<file path="config.mk">
export PLATFORM = asap7
export DESIGN_NAME = ysyx_22051086_lsu_stage
export DESIGN_NICKNAME = d
export VERILOG_FILES = /design/src/rtl/ysyx_22051086_lsu_stage.sv
export SDC_FILE = /design/constraint.sdc
export NUM_CORES = 1
export LEC_CHECK = 0
export ABC_AREA = 0
export BUFFER_PORTS_ARGS = -buffer_cell BUFx2_ASAP7_75t_R
export CAP_MARGIN = 10
export CORE_UTILIZATION = 44
export CORNER = BC
export DETAILED_ROUTE_END_ITERATION = 10
export GPL_TIMING_DRIVEN = 0
export PLACE_DENSITY = 0.82
export SYNTH_ARGS = -nofsm -noshare
export SYNTH_HDL_FRONTEND = slang
export SYNTH_SLANG_ARGS = --single-unit
</file>
<file path="constraint.sdc">
# times in ps, capacitances in fF
create_clock -name clk -period 370 [get_ports clk]
set_input_delay 74 -clock clk [delete_from_list [all_inputs] [get_ports clk]]
set_output_delay 74 -clock clk [all_outputs]
set_load 0.5 [all_outputs]
</file>
<file path="src/rtl/ysyx_22051086_lsu_stage.sv">
// Load/store pipeline stage: issues the data-memory read for loads, aligns and extends
// the returned beat, selects the writeback result and drives the LS forwarding bus.
module ysyx_22051086_lsu_stage #(
  parameter int BUS_IN_W  = 348,
  parameter int BUS_OUT_W = 134,
  parameter int FWD_W     = 71
) (
  input  logic                 clk,
  input  logic                 rst,
  input  logic                 ex_to_ls_valid,
  output logic                 ls_allowin,
  input  logic [BUS_IN_W-1:0]  ex_to_ls_bus,
  input  logic                 wb_allowin,
  output logic                 ls_to_wb_valid,
  output logic [BUS_OUT_W-1:0] ls_to_wb_bus,
  output logic                 dmem_rreq,
  output logic [63:0]          dmem_raddr,
  input  logic                 dmem_rready,
  input  logic                 dmem_rvalid,
  input  logic [63:0]          dmem_rdata,
  output logic [FWD_W-1:0]     ls_fwd_bus
);

  typedef struct packed {
    logic [63:0] pc;
    logic [63:0] raddr;
    logic [63:0] waddr;
    logic [7:0]  wmask;
    logic        load;
    logic        ld;
    logic        lwu;
    logic        lw;
    logic        lh;
    logic        lhu;
    logic        lbu;
    logic        lb;
    logic [2:0]  raddr_offset;
    logic        store;
    logic        reg_wen;
    logic [4:0]  reg_waddr;
    logic        csr;
    logic [63:0] csr_rdata;
    logic        special_64;
    logic [63:0] alu_res;
  } ex_bus_t;

  typedef enum logic [1:0] {
    IDLE = 2'd0,
    REQ  = 2'd1,
    WAIT = 2'd2,
    DONE = 2'd3
  } state_e;

  ex_bus_t     in_bus;
  ex_bus_t     bus_q, bus_d;
  state_e      state_q, state_d;
  logic        ls_valid_q, ls_valid_d;
  logic [63:0] data_buf_q, data_buf_d;
  logic        ls_ready_go;
  logic        capture;
  logic [63:0] shifted;
  logic [63:0] load_data;
  logic [63:0] result;
  logic        block_valid;
  logic        wen_valid;
  logic        unused_bits;

  assign in_bus = ex_to_ls_bus;

  // Ready-to-go is only asserted where the stage holds a final result.
  always_comb begin
    ls_ready_go = 1'b0;
    case (state_q)
      IDLE:    ls_ready_go = 1'b1;
      DONE:    ls_ready_go = 1'b1;
      default: ls_ready_go = 1'b0;
    endcase
  end

  assign ls_allowin     = !ls_valid_q || (ls_ready_go && wb_allowin);
  assign capture        = ex_to_ls_valid && ls_allowin;
  assign ls_to_wb_valid = ls_valid_q && ls_ready_go;

  // Next-state logic for the pipeline latch and the read-request FSM.
  always_comb begin
    state_d    = state_q;
    ls_valid_d = ls_valid_q;
    bus_d      = bus_q;
    data_buf_d = data_buf_q;
    if (ls_allowin) begin
      ls_valid_d = ex_to_ls_valid;
    end else begin
      ls_valid_d = ls_valid_q;
    end
    if (capture) begin
      bus_d = in_bus;
    end else begin
      bus_d = bus_q;
    end
    case (state_q)
      IDLE, DONE: begin
        // A late response here is dropped; only a fresh load capture starts a request.
        if (ls_allowin) begin
          state_d = (capture && in_bus.load) ? REQ : IDLE;
        end else begin
          state_d = state_q;
        end
      end
      REQ: begin
        if (dmem_rready && dmem_rvalid) begin
          state_d    = DONE;
          data_buf_d = dmem_rdata;
        end else if (dmem_rready) begin
          state_d = WAIT;
        end else begin
          state_d = state_q;
        end
      end
      WAIT: begin
        if (dmem_rvalid) begin
          state_d    = DONE;
          data_buf_d = dmem_rdata;
        end else begin
          state_d = state_q;
        end
      end
      default: state_d = IDLE;
    endcase
  end

  // Control state and read buffer, cleared by reset.
  always_ff @(posedge clk or negedge rst) begin
    if (!rst) begin
      state_q    <= IDLE;
      ls_valid_q <= 1'b0;
      data_buf_q <= 64'd0;
    end else begin
      state_q    <= state_d;
      ls_valid_q <= ls_valid_d;
      data_buf_q <= data_buf_d;
    end
  end

  // Instruction payload latch; qualified by ls_valid_q so it needs no reset.
  always_ff @(posedge clk) begin
    bus_q <= bus_d;
  end

  assign dmem_rreq  = (state_q == REQ);
  assign dmem_raddr = {bus_q.raddr[63:3], 3'b000};

  // Aligned sub-word accesses all start at byte offset o, so one shift serves them all.
  assign shifted = data_buf_q >> {bus_q.raddr_offset, 3'b000};

  // Load extraction and result selection.
  always_comb begin
    load_data = data_buf_q;
    result    = bus_q.alu_res;
    if (bus_q.ld) begin
      load_data = data_buf_q;
    end else if (bus_q.lw) begin
      load_data = {{32{shifted[31]}}, shifted[31:0]};
    end else if (bus_q.lwu) begin
      load_data = {32'd0, shifted[31:0]};
    end else if (bus_q.lh) begin
      load_data = {{48{shifted[15]}}, shifted[15:0]};
    end else if (bus_q.lhu) begin
      load_data = {48'd0, shifted[15:0]};
    end else if (bus_q.lb) begin
      load_data = {{56{shifted[7]}}, shifted[7:0]};
    end else if (bus_q.lbu) begin
      load_data = {56'd0, shifted[7:0]};
    end else begin
      load_data = data_buf_q;
    end
    if (bus_q.load) begin
      result = load_data;
    end else if (bus_q.csr) begin
      result = bus_q.csr_rdata;
    end else if (bus_q.special_64) begin
      result = {{32{bus_q.alu_res[31]}}, bus_q.alu_res[31:0]};
    end else begin
      result = bus_q.alu_res;
    end
  end

  assign ls_to_wb_bus = {bus_q.pc, bus_q.reg_wen, bus_q.reg_waddr, result};

  assign block_valid = ls_valid_q && bus_q.load && (state_q != DONE);
  assign wen_valid   = ls_valid_q && bus_q.reg_wen;
  assign ls_fwd_bus  = ls_valid_q ? {block_valid, wen_valid, bus_q.reg_waddr, result}
                                  : {FWD_W{1'b0}};

  assign unused_bits = ^{bus_q.raddr[2:0], bus_q.waddr, bus_q.wmask, bus_q.store,
                         shifted[63:32]};

endmodule

</file>
# --- After elaboration in Yosys (flattened, before gate mapping) ---
# Cells that the tools add are included.
word_totals:
  reg_bits: 342
  latch_bits: 0
  mem_bits_rw: 0
  rom_bits: 0
  in_bits: 418
  output_inout_bits: 272
  wordCells: 65
  mem_count: 0
op_classes:
  add_sub_neg: 0
  n_mul: 0
  n_div: 0
  order_cmp: 0
  n_eq_ne: 8
  shift: 1
  n_mux: 21
  bitwise_logic: 0
  reduce_logical: 15
ops:
  columns: ["op", "count"]
  rows:
  - ["64-bit 2-to-1 mux", 12]
  - ["64-bit case mux with 2 select lines", 1]
  - ["71-bit 2-to-1 mux", 1]
  - ["64-bit by 6-bit right shift with 32-bit output", 1]
  - ["1-bit logical AND", 8]
  - ["2-bit 2-to-1 mux", 4]
  - ["2-bit case mux with 3 select lines", 1]
  - ["3-bit AND reduction", 2]
  - ["2-bit equality test, second input constant", 2]
  - ["2-bit by 1-bit inequality test with 1-bit output, second input constant", 2]
  - ["2-bit inequality test, second input constant", 2]
  - ["3-bit by 1-bit inequality test with 1-bit output, second input constant", 1]
  - ["2-bit by 1-bit equality test with 1-bit output, second input constant", 1]
  - ["2-bit logical NOT", 1]
  - ["1-bit 2-to-1 mux", 2]
  - ["2-bit nonzero test", 1]
  - ["2-bit OR reduction", 1]
  - ["1-bit logical NOT", 1]
  - ["1-bit logical OR", 1]

# --- Logic depth before layout (Yosys ltp) ---
# Gate-level depths: netlist of the first run.
logic_depth:
  depth_word: 10
  mapped_depth: 10
  mapped_depth_nobuf: 6

# --- Worst setup path before layout of the first run ---
# No wires, ideal clock.
synth_path:
  kind: "register -> output"
  startpoint: "register data_buf_q[63]"
  endpoint: "output ls_fwd_bus[55]"
  arrival_ps: 231.8
  t_required_ps: 296.0
  setup_slack_ps: 64.2
  path_stages_with_launch: 10
  n_path_buf: 3
  cell_sequence: "DFFASRHQNx1 > INVx1 > OA21x2 > AO32x1 > OA211x2 > BUFx6f > OR4x1 > BUFx6f > BUFx6f > OA211x2"
synth_between:
  elab_chain_cells: 9
synth_rtl:
  columns: ["element", "line", "rtl"]
  rows:
  - ["from (decl)", "58", "logic [63:0] data_buf_q, data_buf_d;"]
  - ["from (signal assigned)", "140", "data_buf_q <= data_buf_d;"]
  - ["64-bit by 6-bit right shift with 32-bit output *", "153", "assign shifted = data_buf_q >> {bus_q.raddr_offset, 3'b000};"]
  - ["64-bit 2-to-1 mux", "169", "end else if (bus_q.lb) begin"]
  - ["64-bit 2-to-1 mux", "167", "end else if (bus_q.lhu) begin"]
  - ["64-bit 2-to-1 mux", "165", "end else if (bus_q.lh) begin"]
  - ["64-bit 2-to-1 mux", "163", "end else if (bus_q.lwu) begin"]
  - ["64-bit 2-to-1 mux *", "161", "end else if (bus_q.lw) begin"]
  - ["64-bit 2-to-1 mux *", "159", "if (bus_q.ld) begin"]
  - ["64-bit 2-to-1 mux *", "176", "if (bus_q.load) begin"]
  - ["71-bit 2-to-1 mux *", "191", "assign ls_fwd_bus = ls_valid_q ? {block_valid, wen_valid, bus_q.reg_waddr, result}"]
  - ["to (decl)", "21", "output logic [FWD_W-1:0] ls_fwd_bus"]
# Mark *: on every way between the ends. The rest lies on a longest branch, timed or not.

# --- Final worst setup path of the first run ---
layout_path:
  startpoint: "register bus_q[138] (netlist bit)"
  endpoint: "output ls_fwd_bus[39]"
layout_between:
  elab_chain_cells: 9
layout_rtl:
  columns: ["element", "line", "rtl"]
  rows:
  - ["from (decl)", "55", "ex_bus_t bus_q, bus_d;"]
  - ["from (signal assigned)", "146", "bus_q <= bus_d;"]
  - ["64-bit by 6-bit right shift with 32-bit output *", "153", null]
  - ["64-bit 2-to-1 mux", "169", null]
  - ["64-bit 2-to-1 mux", "167", null]
  - ["64-bit 2-to-1 mux", "165", null]
  - ["64-bit 2-to-1 mux", "163", null]
  - ["64-bit 2-to-1 mux *", "161", null]
  - ["64-bit 2-to-1 mux *", "159", null]
  - ["64-bit 2-to-1 mux *", "176", null]
  - ["71-bit 2-to-1 mux *", "191", null]
# Marked as above.

==> summary.md, run 1 <==
| Metric | Value |
|---|---|
| Status | `complete, but fails checks` |
| Failing checks | `negative setup slack` |
| CTS Buffer Depth | `3` |
| IO buf count | `610` |
| Switch share | `38.5%` |
| Post-synth top cells | `461 x AO21x1, 380 x NOR2x1, 289 x BUFx2, 272 x DFFHQNx1, 201 x INVx1` |
| Vias in the first global route | `22100` |
| CTS tree | `built` |
| DP HPWL | `7530 microns` |
| Critical Path RT | `296 ps` |
| Mean post-synth cell area | `0.118 sq um` |
| Gr usage total | `14.6%` |
| RSZ-0062 raised after global routing | `true` |
| Final setup fails | `122` |
| Num rows | `92` |
| Pint | `0.00750 W` |
| Final total power | `0.0122 W` |
| Synth-to-layout area growth | `25.0%` |
| Max Slew Vio Count | `0` |
| GRT overflow | `0` |
| Die Wd | `27.1 microns` |
| DRT antenna net count | `0` |
| Post-layout min period | `411 ps` |
| Slew of the pin with the lowest slew margin | `235 ps` |
| FFs w/ async S/R, synth | `19.8%` |
| Post-Layout Inst Area | `348 sq um` |
| Fraction of layout instances using a drive strength above 1 | `44.8%` |
| Crit path max fanout | `9` |
| Top cell type's share of synthesized area | `28.5%` |
| Drc violations | `0` |
| Pin count of the biggest net entering global routing | `68` |
| Synth area leaders | `DFFHQNx1 29%, AO21x1 15%, NOR2x1 12%` |
| Clock Skew | `6.79 ps` |
| Unique masters post-synth | `28` |
| Die area | `737 sq um` |
| Final wirelength | `9240 microns` |
| Type of the worst min-delay path | `input pin to register` |
| Origin of the worst setup path | `bus_q[138]` |
| Hold violation count in the final report | `0` |
| Sequential area share after synthesis | `37.7%` |
| Power Density | `35100 nW/um^2` |
| VDD IR max | `0.00988 V` |
| Combinational share of power | `63.6%` |
| Placed Cells | `3260` |
| Setup Slack @ Placement | `22.1 ps` |
| Clock latency on the worst-skew pair | `73 ps` |
| Slew margin rel. | `26.5%` |
| Core area | `624 sq um` |
| Most instantiated library cell after synthesis | `AO21x1` |
| R2R Path Start | `state_q[1]` |
| Pre-antenna DRT Iters | `4` |
| Ys Warns | `1` |
| Placer Congestion | `0.654` |
| Max Fclk | `2430 MHz` |
| Ant. Diodes | `0` |
| Syn Inst Count | `2351` |
| Hold-fix buffers, CTS | `0` |
| Placed instance area | `332 sq um` |
| Mapped Area | `278 sq um` |
| Clk pwr share | `9.3%` |
| Vias per cell | `7.30` |
| Leakage | `201 nW` |
| Sequential Power Share | `27.1%` |
| Setup CP Type | `register to output port` |
| Nets@finish | `3500` |
| Sw Pwr | `0.00470 W` |
| Nature of the critical path startpoint | `register` |
| Fillers | `3318` |
| H-tree levels | `1` |
| Main flop type after synthesis | `DFFHQNx1` |
| Final Cycle Share | `111%` |
| Drt first-iter violations | `598` |
| CP endpoint kind | `output port` |
| Arrival @ worst endpoint | `337 ps` |
| CTS clock-pin slew for the worst setup and hold paths | `19 ps` |
| Die height | `27.1 microns` |
| First-pass GRT wire length | `13100 microns` |
| Number of synthesized register bits | `339` |
| Min-delay src | `ex_to_ls_bus[130]` |
| Post-Layout Cell Count | `3326` |
| Dominant cell type by area after synthesis | `DFFHQNx1` |
| TritonCTS buffer count | `20` |
| Starting density of the core | `44.6%` |
| Worst setup margin | `-40.9 ps` |
| Max cap viols | `0` |
| Clock Sinks | `339` |
| Num ports | `690` |
| Drt wl/cell | `2.78 microns` |
| Vias after detailed routing | `24300` |
| Root Buffer | `BUFx8` |
==> state kept, by name, indices dropped and copies added, names as in the netlist <==
register,cells
bus_q,141
ls_to_wb_bus,70
data_buf_q,64
dmem_raddr,61
state_q,2
ls_valid_q,1
==> routing by layer <==
| metal | wire length (microns) | GRT usage (%) | up-vias |
|---|---|---|---|
| M7 | 4 | 0 | - |
| M6 | 0 | 0 | 2 |
| M5 | 596 | 5.45 | 6 |
| M4 | 1730 | 8.68 | 452 |
| M3 | 4090 | 28.0 | 2267 |
| M2 | 2820 | 29.8 | 12500 |
| M1 | - | - | 9024 |
==> logic make-up (layout without fill, tap and decap cells) <==
group           after synthesis  in the layout  synth area share (%)
buf+inv                     514           1190                  11.6
other cells                   2             70                0.0315
flops                       339            339                  37.7
simple gates                672            672                  21.3
compound gates              823            823                  29.3
xor+xnor                      1              1                0.0577
==> final timing paths <==
check | slack [ps] | depth (start not counted) | to
worst max register to register | 113 | 8 | bus_q[68]
min in group asynchronous | 46 | 1 | data_buf_q[19]
worst max-delay path | -41 | 10 | ls_fwd_bus[39]
max in group asynchronous | 273 | 1 | data_buf_q[56]
worst min-delay path | 9 | 2 | ls_to_wb_bus[64]
worst min register to register | 49 | 2 | bus_q[10]
==> stage by stage <==
| step | setup TNS [ps] | hold WS [ps] | util [%] |
|---|---|---|---|
| finish | -3328 | 8.81 | 55.7 |
| global route | -4170 | 4.19 | 55.7 |
| CTS | -3219 | 6.04 | 55.7 |
| detailed placement | 0 | 48.6 | 53.3 |
| global placement | 0 | 48.3 | 53.3 |
| floorplan | 0 | 47.2 | - |
==> area by class of cell <==
| type | instances | area (sq um) | area share [%] |
|---|---|---|---|
| multi-input cells | 1496 | 141 | 40.6 |
| plain buffers | 309 | 25.3 | 7.28 |
| repair buffers | 643 | 48.9 | 14.1 |
| clock inverters | 9 | 1.63 | 0.470 |
| clock buffers | 26 | 7.19 | 2.07 |
| tie cells | 70 | 3.06 | 0.881 |
| inverters | 203 | 8.92 | 2.57 |
| well taps | 231 | 6.74 | 1.94 |
| flip-flops and latches | 339 | 105 | 30.1 |
==> power groups by stage <==
| stage | Sequential (W) | Clock, W | Combinational (W) |
|---|---|---|---|
| 2_1_floorplan | 0.00326 | 0 | 0.00540 |
| 3_3_place_gp | 0.00336 | 0 | 0.00720 |
| 3_5_place_dp | 0.00336 | 0 | 0.00723 |
| 4_1_cts | 0.00331 | 0.00114 | 0.00767 |
| 5_1_grt | 0.00335 | 0.00118 | 0.00801 |
| 6_report | 0.00331 | 0.00113 | 0.00776 |
==> timing repair <==
| item | 4_1_cts | 5_1_grt |
|---|---|---|
| setup endpoints to repair | 126 | 127 |
| cloned | 9 | 0 |
| gates resized for setup | 136 | 7 |
| setup buffers | 22 | 2 |
| pin swaps | 42 | 16 |
==> critical path: stages (launching register included) <==
cell      delay [ps]
DFFHQNx1          40
BUFx6f            18
BUFx3             16
NOR2x2            12
AO32x1            30
OA211x2           25
OR4x2             39
BUFx6f            20
BUFx12f           15
OA211x2           23
BUFx2             14
==> layout by cell type, fill, tap and decap left out, types with 17 or more instances in the layout <==
| cell | count |
|---|---|
| AND2x2 | 48 |
| AND3x1 | 24 |
| AO21x1 | 460 |
| AO32x1 | 17 |
| BUFx16f | 17 |
| BUFx2 | 819 |
| BUFx3 | 102 |
| DFFASRHQNx1 | 67 |
| DFFHQNx1 | 272 |
| INVx1 | 200 |
| NAND2x1 | 176 |
| NOR2x1 | 379 |
| OA211x2 | 152 |
| OA21x2 | 164 |
| OR2x2 | 17 |
| OR3x1 | 17 |
| TIEHIx1 | 67 |
No activity file was read; power rests on OpenSTA's default activity.
==> run 2: changes to the inputs <==
CORE_UTILIZATION = 30   (was 44)
PLACE_DENSITY = 0.64   (was 0.82)
clock period = 470 ps   (was 370 ps; I/O delays follow)
==> run 2 against run 1 <==
The flow now finishes without violations. Via count shrank 1.7%. Register-to-register slack gained 97 ps. Sequential share of layout area grew 0.36 points. Total power shrank 23%. Worst hold slack gained 21 ps. Flip-flop and latch count is the same. Setup slack gained 54 ps. Final cell count grew 0.63%. Clock power shrank 15%. Non-clock buffer count shrank 31. Critical endpoint is now ls_fwd_bus[37]. Largest power group unchanged.
==> summary.md, run 2 (same netlist as run 1, synthesis figures left out) <==
| Metric | Value |
|---|---|
| Commonest non-fill, non-tap cell in the layout | `BUFx2 (unchanged)` |
| H-tree levels | `1 (unchanged)` |
| IO buf count | `610 (unchanged)` |
| Final Cycle Share | `97.2%` |
| Die area | `1050 sq um (was 737 sq um)` |
| Type of the worst min-delay path | `input pin to register (unchanged)` |
| Fillers | `4880 (was 3318)` |
| Root Buffer | `BUFx8 (unchanged)` |
| Core area | `919 sq um (was 624 sq um)` |
| Max reg flops | `141 (unchanged)` |
| Starting density of the core | `30.3% (was 44.6%)` |
| Hold-fix buffers, CTS | `0 (unchanged)` |
| CTS clock-pin slew for the worst setup and hold paths | `17 ps (was 19 ps)` |
| Clk pwr share | `10.2% (was 9.3%)` |
| Setup CP Type | `register to output port (unchanged)` |
| Setup bufs post-CTS | `0 (was 22)` |
| CTS Buffer Depth | `3 (unchanged)` |
| CP max stage cell | `DFFASRHQNx1 (was DFFHQNx1)` |
| Critical Path RT | `376 ps (was 296 ps)` |
| TritonCTS buffer count | `21 (was 20)` |
| Max cap viols | `0 (unchanged)` |
| DP HPWL | `8640 microns (was 7530 microns)` |
| Power Density | `27400 nW/um^2 (was 35100 nW/um^2)` |
| Crit-path most repeated cell | `BUFx6f` |
| Pre-antenna DRT Iters | `4 (unchanged)` |
| Nature of the critical path startpoint | `register (unchanged)` |
| Storage cell area | `105 sq um (unchanged)` |
| Switch share | `39.3% (was 38.5%)` |
| Most frequent cells in the layout | `901 x BUFx2, 461 x AO21x1, 380 x NOR2x1, 272 x DFFHQNx1, 201 x INVx1 (was 819 x BUFx2, 460 x AO21x1, 379 x NOR2x1, 272 x DFFHQNx1, 200 x INVx1)` |
| DRT antenna net count | `0 (unchanged)` |
| Nets@finish | `3470 (was 3500)` |
| CP endpoint kind | `output port (unchanged)` |
| Sw Pwr | `0.00370 W (was 0.00470 W)` |
| Max Fclk | `2190 MHz` |
| Gr usage total | `11.4% (was 14.6%)` |
| Vias per cell | `7.14 (was 7.30)` |
| Max Slew Vio Count | `0 (unchanged)` |
| Die height | `32.4 microns (was 27.1 microns)` |
| Max stage delay on crit path | `61 ps (was 40 ps)` |
| Die Wd | `32.4 microns (was 27.1 microns)` |
| GRT overflow | `0 (unchanged)` |
| Combinational share of power | `61.9% (was 63.6%)` |
| Sequential Power Share | `27.8% (was 27.1%)` |
| Synth-to-layout area growth | `23.6% (was 25.0%)` |
| Placer Congestion | `0.635 (was 0.654)` |
| Ant. Diodes | `0 (unchanged)` |
| Slew of the pin with the lowest slew margin | `291 ps (was 235 ps)` |
| Slew margin rel. | `9.11% (was 26.5%)` |
| Drt wl/cell | `3.10 microns (was 2.78 microns)` |
| Hold violation count in the final report | `0 (unchanged)` |
| Num ports | `690 (unchanged)` |
| TNS Setup | `0 ps (was -3328 ps)` |
| Vias after detailed routing | `23900 (was 24300)` |
| Leakage | `195 nW (was 201 nW)` |
| Drc violations | `0 (unchanged)` |
| Final wirelength | `10400 microns (was 9240 microns)` |
| RSZ-0062 raised after global routing | `false (was true)` |
| Clock Skew | `4.83 ps (was 6.79 ps)` |
| First-pass GRT wire length | `14100 microns (was 13100 microns)` |
| CP cell instances | `INVx1, AO21x1, AO32x1, OA211x2, BUFx6f, OR4x1, BUFx6f, BUFx6f, OA211x2, BUFx2 (was BUFx6f, BUFx3, NOR2x2, AO32x1, OA211x2, OR4x2, BUFx6f, BUFx12f, OA211x2, BUFx2)` |
| Final setup fails | `0 (was 122)` |
| Clock latency on the worst-skew pair | `71 ps (was 73 ps)` |
| CTS tree | `built (unchanged)` |
| Post-layout min period | `457 ps` |
| Num rows | `112 (was 92)` |
| Vias in the first global route | `21400 (was 22100)` |
| VDD IR max | `0.00580 V (was 0.00988 V)` |
| Fin util | `37.4% (was 55.7%)` |
| Pin count of the biggest net entering global routing | `68 (unchanged)` |
| Clock Sinks | `339 (unchanged)` |
| Status | `complete, no violations (was complete, but fails checks)` |
| Worst setup margin | `13.1 ps (was -40.9 ps)` |
| Crit path max fanout | `10 (was 9)` |
| Arrival @ worst endpoint | `363 ps (was 337 ps)` |
| Multi-input gate area | `141 sq um (about the same)` |
| Most flop-heavy register | `bus_q (unchanged)` |
| Setup Slack @ Placement | `96.7 ps (was 22.1 ps)` |
| Fraction of layout instances using a drive strength above 1 | `44.2% (was 44.8%)` |
| Drt first-iter violations | `448 (was 598)` |
| Pint | `0.00571 W (was 0.00750 W)` |
| Post-CTS resize count | `0 (was 136)` |
[run 2: cell count changes in the layout (fill, tap and decap cells not counted), moves of 4 or more]
cell,delta
BUFx6f,-8
BUFx2,+82
BUFx3,-87
BUFx4f,-8
INVx5,-4
BUFx12f,-10
[run 2: critical path, delay by kind of cell (launching register included)]
| kind | cells | cell delay [ps] |
|---|---|---|
| buffers and inverters | 5 | 89 |
| and+or+nand+nor | 1 | 31 |
| AOI/OAI and AO/OA | 4 | 102 |
| DFF | 1 | 61 |
[run 2: area by class of cell]
type | count | share of cell area [%]
Buffer | 311 | 6.81
Clock buffer | 29 | 2.43
Clock inverter | 8 | 0.450
Inverter | 203 | 2.59
Multi-Input combinational cell | 1496 | 41.0
Sequential cell | 339 | 30.5
Tap cell | 281 | 2.38
Tie cell | 70 | 0.891
Timing Repair Buffer | 610 | 12.9
[run 2: layer usage]
layer / routed length, microns / track usage, % / up-vias
M1: - / - / 8965
M2: 3540 / 23.7 / 12600
M3: 4430 / 21.0 / 1960
M4: 1750 / 7.48 / 364
M5: 651 / 4.08 / 8
M6: 0 / 0 / 2
M7: 1 / 0.00532 / -
[run 2: final timing paths]
kind,startpoint,end,slack [ps],cells past startpoint
max reg2reg,state_q[1],ls_to_wb_bus[79],210,8
min reg2reg,bus_q[29],bus_q[29],49,2
min,ex_to_ls_bus[260],dmem_raddr[40],30,2
min in group asynchronous,rst,data_buf_q[23],67,1
max,data_buf_q[39],ls_fwd_bus[37],13,10
max in group asynchronous,rst,data_buf_q[48],328,1
[run 2: through the flow]
step	hold slack [ps]	cell area [sq um]	power [W]	std cells
finish	30.1	344	0.00942	3347
global route	24.4	344	0.00972	3347
CTS	24.2	344	0.00943	3347
detailed placement	48.6	334	0.00847	3310
global placement	48.6	334	0.00845	3310
floorplan	47.2	281	0.00681	2419
[run 2: power groups by stage]
stage                     Combinational [W]  Sequential [W]  Clock (W)
after detailed placement            0.00582         0.00265          0
after global placement              0.00580         0.00265          0
after global routing                0.00607         0.00265    0.00100
after floorplan                     0.00425         0.00256          0
final                               0.00583         0.00262   0.000963
after CTS                           0.00583         0.00262   0.000974
